## config.mk

```make
export PLATFORM = ihp-sg13g2
export DESIGN_NAME = bus_ctrl85
export DESIGN_NICKNAME = d
export VERILOG_FILES = /design/src/rtl/bus_ctrl85_pkg.sv /design/src/rtl/bus_ctrl85_sync_ff.sv /design/src/rtl/bus_ctrl85.sv
export SDC_FILE = /design/constraint.sdc
export NUM_CORES = 1
export LEC_CHECK = 0
export BUFFER_PORTS_ARGS = -buffer_cell sg13g2_buf_2
export CAP_MARGIN = 20
export CORE_MARGIN = 25
export CORE_UTILIZATION = 53
export DETAILED_ROUTE_END_ITERATION = 8
export PLACE_DENSITY = 0.95
export SYNTH_ARGS = -nofsm -noshare
export SYNTH_HDL_FRONTEND = slang
export SYNTH_SLANG_ARGS = --single-unit
```

## constraint.sdc

```tcl
create_clock -name clock -period 2.53 [get_ports clock]
set_clock_uncertainty 0.1 [all_clocks]
set_input_delay 0.3795 -clock clock [delete_from_list [all_inputs] [get_ports clock]]
set_output_delay 0.3795 -clock clock [all_outputs]
set_load 0.05 [all_outputs]
```

## src/rtl/bus_ctrl85_pkg.sv

```systemverilog
// Shared definitions for the 8085-style bus controller: T-state and
// machine-cycle codes, status pin encoding and the registered pin bundle.
package pkg85;

   localparam logic [3:0] ST_RESET = 4'd0;
   localparam logic [3:0] ST_T1    = 4'd1;
   localparam logic [3:0] ST_T2    = 4'd2;
   localparam logic [3:0] ST_T3    = 4'd3;
   localparam logic [3:0] ST_T4    = 4'd4;
   localparam logic [3:0] ST_T5    = 4'd5;
   localparam logic [3:0] ST_T6    = 4'd6;
   localparam logic [3:0] ST_HOLD  = 4'd7;
   localparam logic [3:0] ST_HALT  = 4'd9;
   localparam logic [3:0] ST_WAIT  = 4'd10;

   localparam logic [2:0] MC_OF   = 3'd0;
   localparam logic [2:0] MC_MR   = 3'd1;
   localparam logic [2:0] MC_MW   = 3'd2;
   localparam logic [2:0] MC_IOR  = 3'd3;
   localparam logic [2:0] MC_IOW  = 3'd4;
   localparam logic [2:0] MC_INTA = 3'd5;
   localparam logic [2:0] MC_BI   = 3'd6;
   localparam logic [2:0] MC_HALT = 3'd7;

   typedef struct packed {
      logic       ale;
      logic       rd_n;
      logic       wr_n;
      logic       inta_n;
      logic       ad_oe;
      logic       bus_oe;
      logic [7:0] ad_out;
      logic [7:0] a_hi;
      logic [2:0] status;   // {io_m, s1, s0}
      logic       hlda;
   } pins_t;

   localparam pins_t PINS_IDLE = '{
      ale: 1'b0, rd_n: 1'b1, wr_n: 1'b1, inta_n: 1'b1,
      ad_oe: 1'b0, bus_oe: 1'b0, ad_out: 8'h00, a_hi: 8'h00,
      status: 3'b000, hlda: 1'b0
   };

   function automatic logic [2:0] status_enc(input logic [2:0] mc);
      case (mc)
         MC_OF:   status_enc = 3'b011;
         MC_MR:   status_enc = 3'b010;
         MC_MW:   status_enc = 3'b001;
         MC_IOR:  status_enc = 3'b110;
         MC_IOW:  status_enc = 3'b101;
         MC_INTA: status_enc = 3'b111;
         MC_BI:   status_enc = 3'b010;
         default: status_enc = 3'b000;
      endcase
   endfunction

   function automatic logic is_read(input logic [2:0] mc);
      return (mc == MC_OF) || (mc == MC_MR) || (mc == MC_IOR);
   endfunction

   function automatic logic is_write(input logic [2:0] mc);
      return (mc == MC_MW) || (mc == MC_IOW);
   endfunction

endpackage

```

## src/rtl/bus_ctrl85_sync_ff.sv

```systemverilog
// Shift-register synchroniser for an asynchronous level input.
module sync_ff #(
   parameter int STAGES = 2
) (
   input  logic clock,
   input  logic reset,
   input  logic d,
   output logic q
);

   logic [STAGES-1:0] sr;

   always_ff @(posedge clock or posedge reset) begin
      if (reset) sr <= '0;
      else       sr <= {sr[STAGES-2:0], d};
   end

   assign q = sr[STAGES-1];

endmodule

```

## src/rtl/bus_ctrl85.sv

```systemverilog
// Pin-level bus controller: turns the sampled T-state and cycle type into
// registered bus pins, captures read data and synchronises READY/HOLD.
module bus_ctrl85
   import pkg85::*;
#(
   parameter int SYNC_STAGES = 2
) (
   input  logic        clock,
   input  logic        reset,
   input  logic [3:0]  state,
   input  logic [2:0]  mctype,
   input  logic [15:0] addr,
   input  logic [7:0]  wrdata,
   input  logic [7:0]  ad_in,
   input  logic        ready,
   input  logic        hold,
   output logic        ready_ok,
   output logic        hold_req,
   output logic [7:0]  ad_out,
   output logic        ad_oe,
   output logic [7:0]  a_hi,
   output logic        bus_oe,
   output logic        ale,
   output logic        rd_n,
   output logic        wr_n,
   output logic        inta_n,
   output logic        io_m,
   output logic        s1,
   output logic        s0,
   output logic        hlda,
   output logic [7:0]  rddata,
   output logic        data_valid
);

   pins_t      pins_q, pins_d;
   logic [7:0] rddata_d;
   logic       dv_d;

   always_comb begin
      // NOTE: every field gets a value before the case, so no path can infer a latch.
      pins_d      = pins_q;
      pins_d.ale  = 1'b0;
      pins_d.hlda = 1'b0;
      rddata_d    = rddata;
      dv_d        = 1'b0;

      case (state)
         ST_RESET: pins_d = PINS_IDLE;
         ST_T1: begin
            pins_d.ale    = 1'b1;
            pins_d.ad_out = addr[7:0];
            pins_d.ad_oe  = 1'b1;
            pins_d.a_hi   = addr[15:8];
            pins_d.bus_oe = 1'b1;
            pins_d.rd_n   = 1'b1;
            pins_d.wr_n   = 1'b1;
            pins_d.inta_n = 1'b1;
            pins_d.status = status_enc(mctype);
         end
         ST_T2, ST_WAIT: begin
            pins_d.bus_oe = 1'b1;
            pins_d.ad_oe  = 1'b0;
            pins_d.rd_n   = 1'b1;
            pins_d.wr_n   = 1'b1;
            pins_d.inta_n = 1'b1;
            if (is_read(mctype)) begin
               pins_d.rd_n = 1'b0;
            end else if (mctype == MC_INTA) begin
               pins_d.inta_n = 1'b0;
            end else if (is_write(mctype)) begin
               pins_d.ad_out = wrdata;
               pins_d.ad_oe  = 1'b1;
               pins_d.wr_n   = 1'b0;
            end
         end
         ST_T3: begin
            // Strobes keep their T2 level so that T3 closes the access.
            pins_d.bus_oe = 1'b1;
            if (is_read(mctype) || mctype == MC_INTA) begin
               rddata_d = ad_in;
               dv_d     = 1'b1;
            end
         end
         ST_T4, ST_T5, ST_T6: begin
            pins_d.bus_oe = 1'b1;
            pins_d.ad_oe  = 1'b0;
            pins_d.rd_n   = 1'b1;
            pins_d.wr_n   = 1'b1;
            pins_d.inta_n = 1'b1;
         end
         ST_HOLD: begin
            pins_d.bus_oe = 1'b0;
            pins_d.ad_oe  = 1'b0;
            pins_d.rd_n   = 1'b1;
            pins_d.wr_n   = 1'b1;
            pins_d.inta_n = 1'b1;
            pins_d.hlda   = 1'b1;
         end
         ST_HALT: begin
            pins_d.bus_oe = 1'b0;
            pins_d.ad_oe  = 1'b0;
            pins_d.rd_n   = 1'b1;
            pins_d.wr_n   = 1'b1;
            pins_d.inta_n = 1'b1;
            pins_d.status = 3'b000;
         end
         default: begin
            pins_d   = PINS_IDLE;
            rddata_d = 8'h00;
         end
      endcase
   end

   // NOTE: reset is asynchronous so strobes and bus drivers release without a clock; <= keeps flops race-free.
   always_ff @(posedge clock or posedge reset) begin
      if (reset) begin
         pins_q     <= PINS_IDLE;
         rddata     <= 8'h00;
         data_valid <= 1'b0;
      end else begin
         pins_q     <= pins_d;
         rddata     <= rddata_d;
         data_valid <= dv_d;
      end
   end

   assign ale            = pins_q.ale;
   assign rd_n           = pins_q.rd_n;
   assign wr_n           = pins_q.wr_n;
   assign inta_n         = pins_q.inta_n;
   assign ad_oe          = pins_q.ad_oe;
   assign bus_oe         = pins_q.bus_oe;
   assign ad_out         = pins_q.ad_out;
   assign a_hi           = pins_q.a_hi;
   assign {io_m, s1, s0} = pins_q.status;
   assign hlda           = pins_q.hlda;

   sync_ff #(.STAGES(SYNC_STAGES)) u_ready_sync (
      .clock(clock), .reset(reset), .d(ready), .q(ready_ok)
   );

   sync_ff #(.STAGES(SYNC_STAGES)) u_hold_sync (
      .clock(clock), .reset(reset), .d(hold), .q(hold_req)
   );

endmodule

```

==> flow_summary.ini, run 1 <==
[clocking]
clockRootBuffer = buf_4
cts_setup_buffers = 0
cts.sinks = 39
cts_tree = built
htree_levels = 3
clk_pin_slew_ns = 0.04
cts_hold_buf = 0
clockBufferDepth = 2
ctsResizeCount = 0
insertion_delay_ns = 0.22
cts_buffers = 9

[pwr]
p_sw_mw = 0.235
p_per_area_nw_per_um2 = 306
p_int_mw = 1.06
power_frac_seq_pct = 67.3
pwr-share-clk_pct = 20.4
p_comb_share_pct = 12.3
p_sw_share_pct = 18.2
ir_worst_vdd_mv = 2.66
leakage_nw = 141

[worst_setup_path]
cp.required_ns = 2.53
crit_arrival_ns = 1.45
crit_chain = buf_2, nor2b_1, a21oi_1, o21ai_1, mux2_1
crit_path_end_kind = register
cp-start-kind = input pin
slowest_stage = o21ai_1
path_buf_inv = 1
crit_type = in2reg
crit_family = compound AO/OA/AOI/OAI gates
slowest_delay_ns = 0.47
path_max_fanout = 8

[detailed_routing]
wl_metal2_mm = 4.45
wl_per_cell_um = 27.3
wl_metal3_mm = 3.07
drt_wl_total_mm = 7.65
ant_nets = 0
wl_metal4_um = 128
via_per_inst = 5.48
drc = 0
dr_total_vias = 1535
drtIter0Drc = 99
firstDrtPassIters = 4

[synth]
syn_area_um2 = 3380
synth-main-ff-cell = dfrbpq_1
ys_seq_area_share_pct = 56.6
yosysWarnings = 1
synth.top_cell.area_share_pct = 56.6
synthTopCellsByArea = dfrbpq_1, mux2_1, nand2_1
syn_nets = 229
synth_cell_types = 25
synth_cells = 186
synth_top_area_cell = dfrbpq_1
yosys-top-cells-count = dfrbpq_1, nand2_1, inv_1
syn_area_per_cell_um2 = 18.2
ys_ff_latch = 39
yosys.cell_count.top_type = dfrbpq_1

[timing]
clock.fmax_mhz = 690
rsz0062_at_grt = no
worst_pin_slew_ns = 0.567
slew-limit-headroom_pct = 77.4
setup_viol = 0
finalSetupTns_ns = 0
fin_crit_sh_pct = 57.3
slew_violations = 0
hold_viol_final = 0
fin_crit_ns = 1.45
drv_fanout = 0

[grt]
grt_util_all_layers_pct = 6.23
grt_start_max_net_pins = 9
grt_pass1_vias = 1659
grt_antenna_before_repair = 0
gr-total-overflow = 0
grt_pass1_wl_mm = 11.6

[cells_and_area]
drive_gt1_share_pct = 32.1
seq_area_um2 = 1910
final_nets = 324
fill_cells = 261
multiInputGateArea_um2 = 1230
area_growth_pct = 24.9
fin_cells = 280
antenna_cells = 0

[floorplanning]
die_w_um = 130
start_util_pct = 56.4
rows = 20
die_h_um = 130
fp.dieArea_um2 = 16900
core_um2 = 5990
io-pin-count = 80
tapCellCount = 0

[placed_design]
gp_congestion = 0.502
port_buffers = 79
hpwl_mm = 6.42
placed_cells_incl_taps = 270

[outcome]
status = finished clean

[hold_path]
hp-class = reg2reg

[job]
maxCapViolCount = 0
==> worst paths after layout <==
path / cells past startpoint / endpoint / slack, ns / startpoint
worst max-delay path: 5 / rddata[1]$_DFFE_PP0P_ / 1.08 / mctype[0]
worst min-delay path: 0 / u_hold_sync.sr[1]$_DFF_PP0_ / 0.1 / u_hold_sync.sr[0]$_DFF_PP0_
worst max register to register: 3 / ad_oe$_DFFE_PP0N_ / 1.85 / ad_oe$_DFFE_PP0N_
worst min register to register: 0 / u_hold_sync.sr[1]$_DFF_PP0_ / 0.1 / u_hold_sync.sr[0]$_DFF_PP0_
max in group asynchronous: 4 / a_hi[7]$_DFFE_PP0N_ / 1.39 / reset
min in group asynchronous: 2 / rddata[4]$_DFFE_PP0P_ / 0.40 / reset
==> power by group through the flow <==
stage	registers, mW	clock network [mW]	logic [mW]
6_report	0.868	0.263	0.159
5_1_grt	0.869	0.300	0.171
4_1_cts	0.868	0.272	0.161
3_5_place_dp	0.878	0	0.160
3_3_place_gp	0.877	0	0.156
2_1_floorplan	0.915	0	0.0679
==> worst reg2reg max path: cells and delay by family (launching register included) <==
kind            cells  stage delay, ns
compound gates      1            0.08
flops               1            0.20
simple gates        2            0.18
==> registers in the layout (all words and copies together), names as in the netlist <==
register	flops
a_hi	8
ad_oe	1
ad_out	8
ale	1
bus_oe	1
data_valid	1
hlda	1
inta_n	1
io_m	1
rd_n	1
rddata	8
s0	1
s1	1
u_hold_sync.sr	2
u_ready_sync.sr	2
wr_n	1
==> through the flow <==
stage	instance area, um2	total power [mW]	utilization [%]	worst slack, ns	hold WS (ns)
after floorplan	3380	0.983	-	1.16	0.0836
after global placement	4080	1.03	68.2	0.941	0.0851
after detailed placement	4080	1.04	68.2	0.840	0.0842
after CTS	4220	1.30	70.4	1.09	0.0957
after global routing	4220	1.34	70.4	0.990	0.102
final	4220	1.29	70.4	1.08	0.0954
==> cells by family after synthesis <==
group,count (synthesis),synth area share (%)
muxes,16,8.60
and+or+nand+nor,67,17.8
AOI/OAI and AO/OA,33,9.62
xor gates and xnor gates,1,0.430
DFF,39,56.6
buffers and inverters,30,6.93
==> metal layers <==
metal,vias to the layer above,part of all wire (%),global-route usage [%]
Metal5,-,0,0
Metal3,27,40,9.00
Metal1,835,-,-
Metal4,0,1.7,0
Metal2,673,58,16.8
==> layout by cell type, fill, tap and decap left out, drive strengths merged <==
cell	netlist	layout
a22oi	2	2
a21oi	13	13
a221oi	1	1
inv	18	19
nand2	23	23
o21ai	14	14
dfrbpq	39	39
buf	12	105
or3	1	1
nor2	4	4
and2	10	10
nand3	3	3
nor3	3	3
mux2	16	16
nand2b	5	5
a21o	3	3
nor2b	8	8
nand3b	9	9
and3	1	1
xnor2	1	1
==> area by class of cell <==
type	instances	share of cell area [%]
Timing Repair Buffer	96	19.9
Clock inverter	1	0.129
Inverter	18	2.32
Multi-Input combinational cell	117	29.2
Sequential cell	39	45.3
Clock buffer	9	3.10
Note: power is estimated with default switching activity, not from simulation.
==> run 2, diff against run 1 <==
CORE_UTILIZATION = 49   (was 53)
PLACE_DENSITY = 0.92   (was 0.95)
clock period = 1.5 ns   (was 2.53 ns; I/O delays follow)
==> flow_summary.ini, run 2 (same netlist as run 1, synthesis figures left out) <==
[outcome]
status = finished clean

[cells_and_area]
area_growth_pct = 26.5
final_common_cell = buf_2
design_area_um2 = 4270
final_nets = 329
drive_gt1_share_pct = 31.9
antenna_cells = 0
final_cell_mix = buf_2, dfrbpq_1, nand2_1
fill_cells = 313

[placed_design]
hpwl_mm = 6.04
dpl-instance-area_um2 = 4100
gp_congestion = 0.544
port_buffers = 79

[timing]
worst_pin_slew_ns = 0.548
slew_violations = 0
rsz0062_at_grt = no
slew-limit-headroom_pct = 78.1
finalSetupTns_ns = 0
hold_viol_final = 0
fin_crit_ns = 1.24
clock.fmax_mhz = 806
setup_viol = 0
fin_crit_sh_pct = 82.7
drv_fanout = 0

[grt]
grt_util_all_layers_pct = 5.81
grt_pass1_wl_mm = 10.7
gr-total-overflow = 0
grt_start_max_net_pins = 9
grt_antenna_before_repair = 0
grt_pass1_vias = 1547

[detailed_routing]
firstDrtPassIters = 4
via_per_inst = 5.53
wl_metal3_mm = 2.92
wl_metal2_mm = 4.25
ant_nets = 0
dr_total_vias = 1576
drtIter0Drc = 76
wl_per_cell_um = 26.0
drt_wl_total_mm = 7.40
drc = 0
top_layer_used = Metal5
wl_metal4_um = 198

[floorplanning]
tapCellCount = 0
rows = 21
start_util_pct = 51.5
fp.dieArea_um2 = 17700
core_um2 = 6550
io-pin-count = 80
die_w_um = 133
die_h_um = 133

[clocking]
clockRootBuffer = buf_4
cts_tree = built
clockBufferDepth = 2
clk_pin_slew_ns = 0.04
insertion_delay_ns = 0.22
cts_buffers = 9
htree_levels = 3
cts.sinks = 39

[pwr]
p_per_area_nw_per_um2 = 509
power_mw = 2.18
ir_worst_vdd_mv = 12.3
leakage_nw = 172

[worst_setup_path]
crit_path_end_kind = register
crit_arrival_ns = 1.25
path_max_fanout = 8
cp.required_ns = 1.51
cp-start-kind = input pin
crit_type = in2reg

[job]
maxCapViolCount = 0

[hold_path]
hp-class = in2reg
-- run 2: path summary, 6_finish.rpt --
check / cells past startpoint / endpoint / slack [ns] / start
worst max-delay path: 5 / rddata[2]$_DFFE_PP0P_ / 0.26 / mctype[0]
worst min-delay path: 2 / ad_oe$_DFFE_PP0N_ / 0.04 / state[2]
worst max register to register: 3 / ad_oe$_DFFE_PP0N_ / 0.86 / ad_oe$_DFFE_PP0N_
worst min register to register: 0 / u_ready_sync.sr[1]$_DFF_PP0_ / 0.09 / u_ready_sync.sr[0]$_DFF_PP0_
max in group asynchronous: 4 / rddata[3]$_DFFE_PP0P_ / 0.66 / reset
min in group asynchronous: 2 / wr_n$_DFFE_PP1N_ / 0.19 / reset
-- run 2: report_power, final --
group	total, mW	internal (mW)	switching (mW)
sequential	1.46	1.45	0.0111
combinational	0.272	0.111	0.161
clock	0.439	0.221	0.217
total	2.18	1.79	0.389
-- run 2: what timing repair did --
item | in CTS | in global routing
hold buffers | 2 | 0
hold endpoints to repair | 2 | 0
gates resized for setup | 0 | 0
setup buffers | 0 | 0
-- run 2: final cells by class --
type	instances	area, um2	area share, %
Clock buffer	9	131	3.06
Clock inverter	1	5.44	0.127
Inverter	18	98.0	2.29
Multi-Input combinational cell	117	1230	28.8
Sequential cell	39	1910	44.7
Timing Repair Buffer	101	896	21.0
-- run 2: critical path, cell delays in order --
cell	delay (ns)
buf_2	0.08
nor2b_1	0.15
a21oi_1	0.07
o21ai_1	0.45
mux2_1	0.27
-- run 2: per-stage QoR --
step	hold WS (ns)	cells	worst slack, ns	utilization (%)
after global placement	0.0847	273	0.0970	62.6
after global routing	0.0272	285	0.200	65.2
after CTS	0.0377	285	0.269	65.2
final	0.0446	285	0.259	65.2
after floorplan	0.0836	186	0.288	-
after detailed placement	0.0865	273	0.00837	62.6
-- run 2: layer usage --
metal / GRT usage [%] / up-vias
Metal1: - / 839
Metal2: 15.4 / 693
Metal3: 8.49 / 42
Metal4: 0.157 / 2
Metal5: 0 / -
==> run 3, diff against run 2 <==
CORE_UTILIZATION = 45   (was 49)
PLACE_DENSITY = 0.89   (was 0.92)
clock period = 1 ns   (was 1.5 ns; I/O delays follow)
==> flow_summary.ini, run 3 (same netlist as run 1, synthesis figures left out) <==
[clocking]
cts_hold_buf = 9
insertion_delay_ns = 0.22
cts_setup_buffers = 0
htree_levels = 3
clk_pin_slew_ns = 0.04
cts.sinks = 39
cts_buffers = 9
ctsResizeCount = 0
clockRootBuffer = buf_4
clockBufferDepth = 2
cts_tree = built

[pwr]
p_per_area_nw_per_um2 = 714
p_sw_share_pct = 17.8
pwr-share-clk_pct = 19.6
leakage_nw = 190
power_frac_seq_pct = 66.3
p_comb_share_pct = 14.1
ir_worst_vdd_mv = 6.48
p_int_mw = 2.73
p_sw_mw = 0.590

[worst_setup_path]
crit_path_end_kind = register
crit_arrival_ns = 0.91
cp.required_ns = 1.00
rrSetupSlack_ns = 0.34
cp-start-kind = input pin
crit_type = in2reg
path_max_fanout = 8

[floorplanning]
core_um2 = 7150
io-pin-count = 80
die_h_um = 137
start_util_pct = 47.3
tapCellCount = 0
die_w_um = 137
rows = 22
fp.dieArea_um2 = 18700

[job]
maxCapViolCount = 0

[detailed_routing]
wl_metal2_mm = 4.22
drtIter0Drc = 112
wl_per_cell_um = 25.5
firstDrtPassIters = 4
wl_metal4_um = 361
ant_nets = 0
dr_total_vias = 1664
drt_wl_total_mm = 8.06
wl_metal3_mm = 3.48
drc = 0
top_layer_used = Metal4
via_per_inst = 5.27

[timing]
rsz0062_at_grt = no
slew-limit-headroom_pct = 91.4
hold_viol_final = 0
fin_crit_sh_pct = 90.7
clock.fmax_mhz = 1100
setup_viol = 0
slew_violations = 0
fin_crit_ns = 0.907
drv_fanout = 0
worst_pin_slew_ns = 0.215
hold_ws_ns = 0.0106

[placed_design]
hpwl_mm = 6.69
gp_congestion = 0.526
port_buffers = 79

[cells_and_area]
final_cell_mix = buf_2, dfrbpq_1, buf_1
fin_util_pct = 65.0
final_common_cell = buf_2
drive_gt1_share_pct = 33.5
antenna_cells = 0
area_growth_pct = 37.6
final_nets = 360

[outcome]
status = finished clean

[grt]
grt_pass1_vias = 1774
grt_start_max_net_pins = 9
grt_pass1_wl_mm = 12.0
grt_antenna_before_repair = 0
gr-total-overflow = 0
grt_util_all_layers_pct = 5.98

[hold_path]
hp-class = in2reg
==> run 3: cell count changes in the layout (fill, tap and decap cells not counted) <==
cell / change
buf_4: +2
buf_2: +8
nor2b_1: -1
buf_1: +11
nor2b_2: +1
buf_8: +3
inv_2: +1
dlygate4sd3_1: +7
inv_1: -1
==> run 3: cell type report <==
type	count	area, um2
multi-input cells	117	1240
inverters	18	99.8
flip-flops and latches	39	1910
fillers	351	2500
clock buffers	9	131
clock inverters	1	5.44
repair buffers	132	1260
==> run 3: metal layers <==
| layer | vias up | GRT usage (%) |
|---|---|---|
| Metal5 | - | 0 |
| Metal2 | 720 | 15.0 |
| Metal1 | 902 | - |
| Metal3 | 42 | 9.08 |
| Metal4 | 0 | 0.631 |
==> run 3: stage by stage <==
stage	power [mW]	std cells	cell area (um2)	setup TNS [ns]	setup slack [ns]
after detailed placement	2.67	297	4360	-3.10	-0.145
final	3.32	316	4640	0	0.0927
after global routing	3.43	316	4640	0	0.0226
after global placement	2.66	297	4360	-2.18	-0.120
after CTS	3.34	316	4640	0	0.0910
after floorplan	2.49	186	3410	-0.218	-0.0272
==> run 3: worst paths after layout <==
kind	startpoint	depth (start not counted)	end
setup / recovery	mctype[1]	6	ad_out[1]$_DFFE_PP0P_
hold / removal	addr[11]	3	a_hi[3]$_DFFE_PP0N_
setup reg to reg	ad_oe$_DFFE_PP0N_	3	ad_oe$_DFFE_PP0N_
hold reg to reg	u_hold_sync.sr[0]$_DFF_PP0_	0	u_hold_sync.sr[1]$_DFF_PP0_
max in group asynchronous	reset	3	u_hold_sync.sr[0]$_DFF_PP0_
min in group asynchronous	reset	2	ale$_DFF_PP0_
==> run 3: power groups by stage <==
stage	logic [mW]	registers, mW	clock network [mW]
detailed placement	0.450	2.22	0
floorplan	0.177	2.31	0
finish	0.467	2.20	0.651
CTS	0.473	2.20	0.673
global placement	0.438	2.22	0
global route	0.504	2.20	0.721
==> run 3: worst max-delay path, stage by stage <==
cell and delay [ns]:
buf_2 0.07, nor2b_1 0.10, o21ai_1 0.10, a221oi_1 0.15, buf_4 0.17, mux2_1 0.17
